File: src/rtl/pong_pkg.sv
// Shared types and constants for the pong match sequencer.
package pong_pkg;

    localparam int SCORE_W = 4;

    localparam logic SIDE_P1 = 1'b0;
    localparam logic SIDE_P2 = 1'b1;

    typedef enum logic [2:0] {
        SERVE       = 3'd0,
        RALLY       = 3'd1,
        POINT_PAUSE = 3'd2,
        GAME_OVER   = 3'd3
    } state_t;

endpackage

File: src/rtl/pong_frame_timer.sv
// Loadable 8-bit frame_tick down-counter. A load wins over a coincident tick;
// done flags the tick that takes the count from one to zero, where it then rests.
module pong_frame_timer (
    input  logic       clk,
    input  logic       rst_n,
    input  logic       tick,
    input  logic       load,
    input  logic [7:0] load_val,
    output logic       active,
    output logic       done
);

    logic [7:0] count_q;
    logic [7:0] count_d;

    always_comb begin
        count_d = count_q;
        if (load) begin
            count_d = load_val;
        end else if (tick && (count_q != 8'd0)) begin
            count_d = count_q - 8'd1;
        end
    end

    always_ff @(posedge clk) begin
        if (!rst_n) begin
            count_q <= 8'd0;
        end else begin
            count_q <= count_d;
        end
    end

    assign active = (count_q != 8'd0);
    assign done   = tick && (count_q == 8'd1);

endmodule

File: src/rtl/pong_match_ctrl.sv
// Pong match sequencer: serve/rally/pause/game-over FSM, scores, serve side and beeps.
// Define AUTO_SERVE_EN to take the serve automatically after SERVE_TIMEOUT frames.
module pong_match_ctrl
    import pong_pkg::*;
#(
    parameter int WIN_SCORE     = 9,
    parameter int PAUSE_FRAMES  = 60,
    parameter int BEEP_FRAMES   = 6,
    parameter int SERVE_TIMEOUT = 180
) (
    input  logic       clk,
    input  logic       rst_n,
    input  logic       frame_tick,
    input  logic       p1_srv,
    input  logic       p2_srv,
    input  logic       start,
    input  logic       goal_l,
    input  logic       goal_r,
    input  logic       paddle_hit,
    input  logic       wall_hit,
    output logic       ball_run,
    output logic       ball_load,
    output logic       serve_side,
    output logic       serve_dir,
    output logic [3:0] score1,
    output logic [3:0] score2,
    output logic       game_over,
    output logic       winner,
    output logic       beep_low,
    output logic       beep_high,
    output logic [2:0] state
);

    localparam logic [SCORE_W-1:0] WIN       = SCORE_W'(WIN_SCORE);
    localparam logic [7:0]         PAUSE_VAL = 8'(PAUSE_FRAMES);
    localparam logic [7:0]         BEEP_VAL  = 8'(BEEP_FRAMES);

    state_t             state_q, state_d;
    logic [SCORE_W-1:0] score1_q, score1_d;
    logic [SCORE_W-1:0] score2_q, score2_d;
    logic               serve_side_q, serve_side_d;
    logic               serve_dir_q, serve_dir_d;
    logic               ball_load_q, ball_load_d;
    logic               winner_q, winner_d;
    logic               p1_srv_q, p1_srv_d, p1_prev_q, p1_prev_d;
    logic               p2_srv_q, p2_srv_d, p2_prev_q, p2_prev_d;
    logic               start_q, start_d, start_prev_q, start_prev_d;

    logic       p1_rise, p2_rise, start_rise, serve_press, auto_fire;
    logic       pause_load, pause_done;
    logic       low_load, high_load;
    logic [7:0] low_val;
    logic       low_active, high_active;
    logic       unused_pause_active, unused_low_done, unused_high_done;

    // Raw buttons pass one register stage before edge detection.
    assign p1_rise    = p1_srv_q && !p1_prev_q;
    assign p2_rise    = p2_srv_q && !p2_prev_q;
    assign start_rise = start_q && !start_prev_q;

    always_comb begin
        state_d      = state_q;
        score1_d     = score1_q;
        score2_d     = score2_q;
        serve_side_d = serve_side_q;
        serve_dir_d  = serve_dir_q;
        winner_d     = winner_q;
        ball_load_d  = 1'b0;
        p1_srv_d     = p1_srv;
        p1_prev_d    = p1_srv_q;
        p2_srv_d     = p2_srv;
        p2_prev_d    = p2_srv_q;
        start_d      = start;
        start_prev_d = start_q;
        pause_load   = 1'b0;
        low_load     = 1'b0;
        low_val      = BEEP_VAL;
        high_load    = 1'b0;
        serve_press  = (serve_side_q == SIDE_P2) ? p2_rise : p1_rise;

        case (state_q)
            SERVE: begin
                if (serve_press || auto_fire) begin
                    state_d     = RALLY;
                    serve_dir_d = serve_side_q;
                end
            end
            RALLY: begin
                // goal_l is checked first so it wins a same-cycle double goal.
                if (goal_l || goal_r) begin
                    if (goal_l) begin
                        if (score2_q != WIN) score2_d = score2_q + 1'b1;
                        serve_side_d = SIDE_P1;
                    end else begin
                        if (score1_q != WIN) score1_d = score1_q + 1'b1;
                        serve_side_d = SIDE_P2;
                    end
                    high_load  = 1'b1;
                    low_load   = 1'b1;
                    low_val    = 8'd0;
                    pause_load = 1'b1;
                    state_d    = POINT_PAUSE;
                end else if (paddle_hit || wall_hit) begin
                    low_load = 1'b1;
                end
            end
            POINT_PAUSE: begin
                if (pause_done) begin
                    ball_load_d = 1'b1;
                    if ((score1_q == WIN) || (score2_q == WIN)) begin
                        state_d  = GAME_OVER;
                        winner_d = (score2_q == WIN);
                    end else begin
                        state_d = SERVE;
                    end
                end
            end
            GAME_OVER: begin
                if (start_rise) begin
                    score1_d     = '0;
                    score2_d     = '0;
                    ball_load_d  = 1'b1;
                    serve_side_d = SIDE_P2;
                    state_d      = SERVE;
                end
            end
            default: state_d = SERVE;
        endcase
    end

    always_ff @(posedge clk) begin
        if (!rst_n) begin
            state_q      <= SERVE;
            score1_q     <= '0;
            score2_q     <= '0;
            serve_side_q <= SIDE_P2;
            serve_dir_q  <= 1'b1;
            ball_load_q  <= 1'b0;
            winner_q     <= 1'b0;
            p1_srv_q     <= 1'b0;
            p1_prev_q    <= 1'b0;
            p2_srv_q     <= 1'b0;
            p2_prev_q    <= 1'b0;
            start_q      <= 1'b0;
            start_prev_q <= 1'b0;
        end else begin
            state_q      <= state_d;
            score1_q     <= score1_d;
            score2_q     <= score2_d;
            serve_side_q <= serve_side_d;
            serve_dir_q  <= serve_dir_d;
            ball_load_q  <= ball_load_d;
            winner_q     <= winner_d;
            p1_srv_q     <= p1_srv_d;
            p1_prev_q    <= p1_prev_d;
            p2_srv_q     <= p2_srv_d;
            p2_prev_q    <= p2_prev_d;
            start_q      <= start_d;
            start_prev_q <= start_prev_d;
        end
    end

    pong_frame_timer u_pause_timer (
        .clk      (clk),
        .rst_n    (rst_n),
        .tick     (frame_tick),
        .load     (pause_load),
        .load_val (PAUSE_VAL),
        .active   (unused_pause_active),
        .done     (pause_done)
    );

    pong_frame_timer u_beep_low_timer (
        .clk      (clk),
        .rst_n    (rst_n),
        .tick     (frame_tick),
        .load     (low_load),
        .load_val (low_val),
        .active   (low_active),
        .done     (unused_low_done)
    );

    pong_frame_timer u_beep_high_timer (
        .clk      (clk),
        .rst_n    (rst_n),
        .tick     (frame_tick),
        .load     (high_load),
        .load_val (BEEP_VAL),
        .active   (high_active),
        .done     (unused_high_done)
    );

`ifdef AUTO_SERVE_EN
    logic       serve_load;
    logic [7:0] serve_val;
    logic       serve_active;

    // Reload on entry to SERVE (and on the first SERVE cycle after reset); zero on exit.
    always_comb begin
        serve_val  = (state_d == SERVE) ? 8'(SERVE_TIMEOUT) : 8'd0;
        serve_load = (state_d == SERVE) ? ((state_q != SERVE) || !serve_active)
                                        : (state_q == SERVE);
    end

    pong_frame_timer u_serve_timer (
        .clk      (clk),
        .rst_n    (rst_n),
        .tick     (frame_tick),
        .load     (serve_load),
        .load_val (serve_val),
        .active   (serve_active),
        .done     (auto_fire)
    );
`else
    logic [7:0] unused_serve_timeout;
    assign unused_serve_timeout = 8'(SERVE_TIMEOUT);
    assign auto_fire            = 1'b0;
`endif

    assign ball_run   = (state_q == RALLY);
    assign game_over  = (state_q == GAME_OVER);
    assign ball_load  = ball_load_q;
    assign serve_side = serve_side_q;
    assign serve_dir  = serve_dir_q;
    assign score1     = score1_q;
    assign score2     = score2_q;
    assign winner     = winner_q;
    assign beep_low   = low_active;
    assign beep_high  = high_active;
    assign state      = state_q;

endmodule

File: config.mk
export PLATFORM = ihp-sg13g2
export DESIGN_NAME = pong_match_ctrl
export DESIGN_NICKNAME = d
export VERILOG_FILES = /design/src/rtl/pong_pkg.sv /design/src/rtl/pong_frame_timer.sv /design/src/rtl/pong_match_ctrl.sv
export SDC_FILE = /design/constraint.sdc
export NUM_CORES = 1
export LEC_CHECK = 0
export BUFFER_PORTS_ARGS = -buffer_cell sg13g2_buf_2
export CAP_MARGIN = 20
export CORE_MARGIN = 25
export CORE_UTILIZATION = 47
export DETAILED_ROUTE_END_ITERATION = 7
export PLACE_DENSITY = 0.72
export REMOVE_ABC_BUFFERS = 1
export SYNTH_ARGS = -nofsm -noshare
export SYNTH_HDL_FRONTEND = slang
export SYNTH_HIERARCHICAL = 1
export SYNTH_SLANG_ARGS = --single-unit
File: constraint.sdc
create_clock -name clk -period 2.1 [get_ports clk]
set_clock_uncertainty 0.15 [all_clocks]
set_input_delay 0.315 -clock clk [delete_from_list [all_inputs] [get_ports clk]]
set_output_delay 0.315 -clock clk [all_outputs]
set_load 0.01 [all_outputs]
==> metrics <==
maximum VDD drop=2830 uV; routed wire length=7740 um; aggregate global routing overflow=0; class of the worst hold path=in2reg; startpoint class of the critical path=register; start point of the worst hold path=p1_srv; arrival time of data at the critical path endpoint=1.48 ns; worst hold endpoint=p1_prev_d$_SDFF_PN0_; clock input transition at the sequential cells of the worst setup and hold paths=0.04 ns; post-cts repair resize count=0; mean cell area of the mapped netlist=15.6 um2; post-detail-place hpwl=6100 um; initial cell density of the core=49.9%; max-fanout violation count=0; highest attainable clock frequency=0.653 GHz; Row Count=25; CTS tree=done; Iter 0 DRT Violations=135; Buffers on Ports=27; setup total negative slack=0 ns; # Taps=0; IO Pins=29; total global routing track utilization=4.91%; clock buffer depth=2; finished layout cell area=0.00550 mm2; DRC violations left=0; data required time of the worst path=2.05 ns; unrepaired setup endpoints after global routing=false; clk root buf=sg13g2_buf_4; CTS Buf Count=9; global placer's final weighted congestion=0.484; minimum clock period=1.53 ns; max-slew violation count=0; Worst Hold Slack=0.0939 ns; layout filler cell count=520; post-CTS setup-driven buffer insertion count=0; first-pass GRT wire length=12600 um; final hold violation count=0; Layout area overhead=18.0%; Period Utilization, post-route=72.9%; yosys synthesis warning count=6; Chip Height=150 um; Int Power=1.65 mW; width of the die=150 um; clock power share=16.3%; switching part of the total power=23.5%; Lkg Pwr=261 nW; R2R depth=8; number of max-capacitance violations reported=0; DR vias=2164; Worst R2R Setup Slack=0.57 ns; total inserted antenna cells=0; sequential cell fraction of total power=61.7%; Final Setup Violations=0; die footprint=0.0224 mm2; Max-Slew Margin vs Limit=90.1%; transition at the pin with the smallest max-transition slack=0.249 ns; count of nets after finishing=415; post-detailed-route count of antenna-violating nets=0; Synth Instances=298; worst hold path depth=2; via count of the first global-routing pass=2160; core footprint=0.00934 mm2; element type at the critical path end=register; post-route insts no fill=407; CP max FO=5; number of vias per cell after detailed routing=5.32; Total Power=2.15 mW; clk sinks=44; number of optimization iterations in the first detailed-route pass=4; fraction of layout instances using a drive strength above 1=14.5%; Post-Place Cell Area=0.00535 mm2; combinational group share of total power=22.0%; detailed-route wire length per cell=19.0 um; largest net degree at the start of global routing=9; worst reg2reg endpoint=state[1]$_SDFFE_PN0P_; Clock Latency Late Sink=0.22 ns; antenna violations before repair=0; run status=finished clean; cell count after placement=394; CTS H-tree depth=3; CTS hold repair buffers=0; cell area after synthesis=0.00466 mm2; critical setup path kind=reg2reg; net switching power of the design=0.505 mW; startpoint of the most critical register-to-register path=u_pause_timer/count_q[5]$_SDFFE_PN0P_; power per cell area=391 mW/mm2
-- layout make-up --
type | instances | area [um2] | area share [%]
tie | 67 | 486 | 8.84
clock inverter | 4 | 21.8 | 0.396
timing repair buffer | 44 | 370 | 6.73
clock buffer | 9 | 131 | 2.37
sequential | 44 | 2160 | 39.2
multi-input combinational | 222 | 2250 | 40.8
inverter | 17 | 92.5 | 1.68
-- critical path, cell delays in order, from the launching register on --
cell,delay [ns]
sg13g2_dfrbpq_1,0.22
sg13g2_nor4_2,0.18
sg13g2_nand2_1,0.16
sg13g2_nor3_1,0.10
sg13g2_nor2b_1,0.18
sg13g2_a21oi_1,0.06
sg13g2_a21o_1,0.15
sg13g2_o21ai_1,0.12
sg13g2_a21oi_1,0.08
-- how the worst max path moves through the flow --
stage / cells after the start / from / slack, ns / endpoint
finish: 8 / u_pause_timer/count_q[5]$_SDFFE_PN0P_ / 0.57 / state[1]$_SDFFE_PN0P_
global route: 8 / u_pause_timer/count_q[2]$_SDFFE_PN0P_ / 0.39 / state[1]$_SDFFE_PN0P_
CTS: 8 / u_pause_timer/count_q[5]$_SDFFE_PN0P_ / 0.56 / state[1]$_SDFFE_PN0P_
detailed placement: 7 / goal_l / 0.55 / u_pause_timer/count_q[2]$_SDFFE_PN0P_
global placement: 8 / u_pause_timer/count_q[5]$_SDFFE_PN0P_ / 0.59 / state[1]$_SDFFE_PN0P_
floorplan: 7 / state[1]$_SDFFE_PN0P_ / 0.68 / u_beep_high_timer/count_q[7]$_SDFFE_PN0P_
-- placed cells by master (no fill, tap or decap), types with 3 or more instances in the layout --
| cell type | count |
|---|---|
| sg13g2_a21oi_1 | 38 |
| sg13g2_a221oi_1 | 4 |
| sg13g2_a22oi_1 | 3 |
| sg13g2_and2_1 | 6 |
| sg13g2_buf_1 | 16 |
| sg13g2_buf_2 | 28 |
| sg13g2_buf_4 | 9 |
| sg13g2_dfrbpq_1 | 44 |
| sg13g2_inv_1 | 21 |
| sg13g2_mux2_1 | 3 |
| sg13g2_nand2_1 | 19 |
| sg13g2_nand2b_1 | 12 |
| sg13g2_nand2b_2 | 3 |
| sg13g2_nand3_1 | 16 |
| sg13g2_nand3b_1 | 5 |
| sg13g2_nand4_1 | 3 |
| sg13g2_nor2_1 | 16 |
| sg13g2_nor2b_1 | 15 |
| sg13g2_nor3_1 | 12 |
| sg13g2_nor4_2 | 9 |
| sg13g2_o21ai_1 | 39 |
| sg13g2_or3_1 | 4 |
| sg13g2_or3_2 | 3 |
| sg13g2_or4_2 | 3 |
| sg13g2_tiehi | 50 |
| sg13g2_tielo | 17 |
-- metrics by stage --
stage	worst slack, ns	utilization (%)
after global placement	0.585	57.3
after CTS	0.559	58.9
after floorplan	0.676	-
final	0.569	58.9
after global routing	0.394	58.9
after detailed placement	0.549	57.3
-- flip-flops by register name (all words and copies together), names as in the netlist, 2 cells and up --
register and flops:
score1 4, score2 4, state 2, u_beep_high_timer/count_q 8
u_beep_low_timer/count_q 8, u_pause_timer/count_q 8
-- per-layer routing --
metal   wire length (um)  global-route usage [%]  up-vias
Metal5                 0                       0        -
Metal4                41                       0        0
Metal3              3410                    7.55       10
Metal2              4280                    12.7      922
Metal1                 -                       -     1232
-- power by group through the flow --
stage	clock network [mW]	logic [mW]	registers [mW]
CTS	0.367	0.473	1.33
detailed placement	0	0.471	1.34
finish	0.351	0.473	1.33
global placement	0	0.466	1.34
global route	0.399	0.532	1.34
floorplan	0	0.341	1.34
Note: power is estimated with default switching activity, not from simulation.
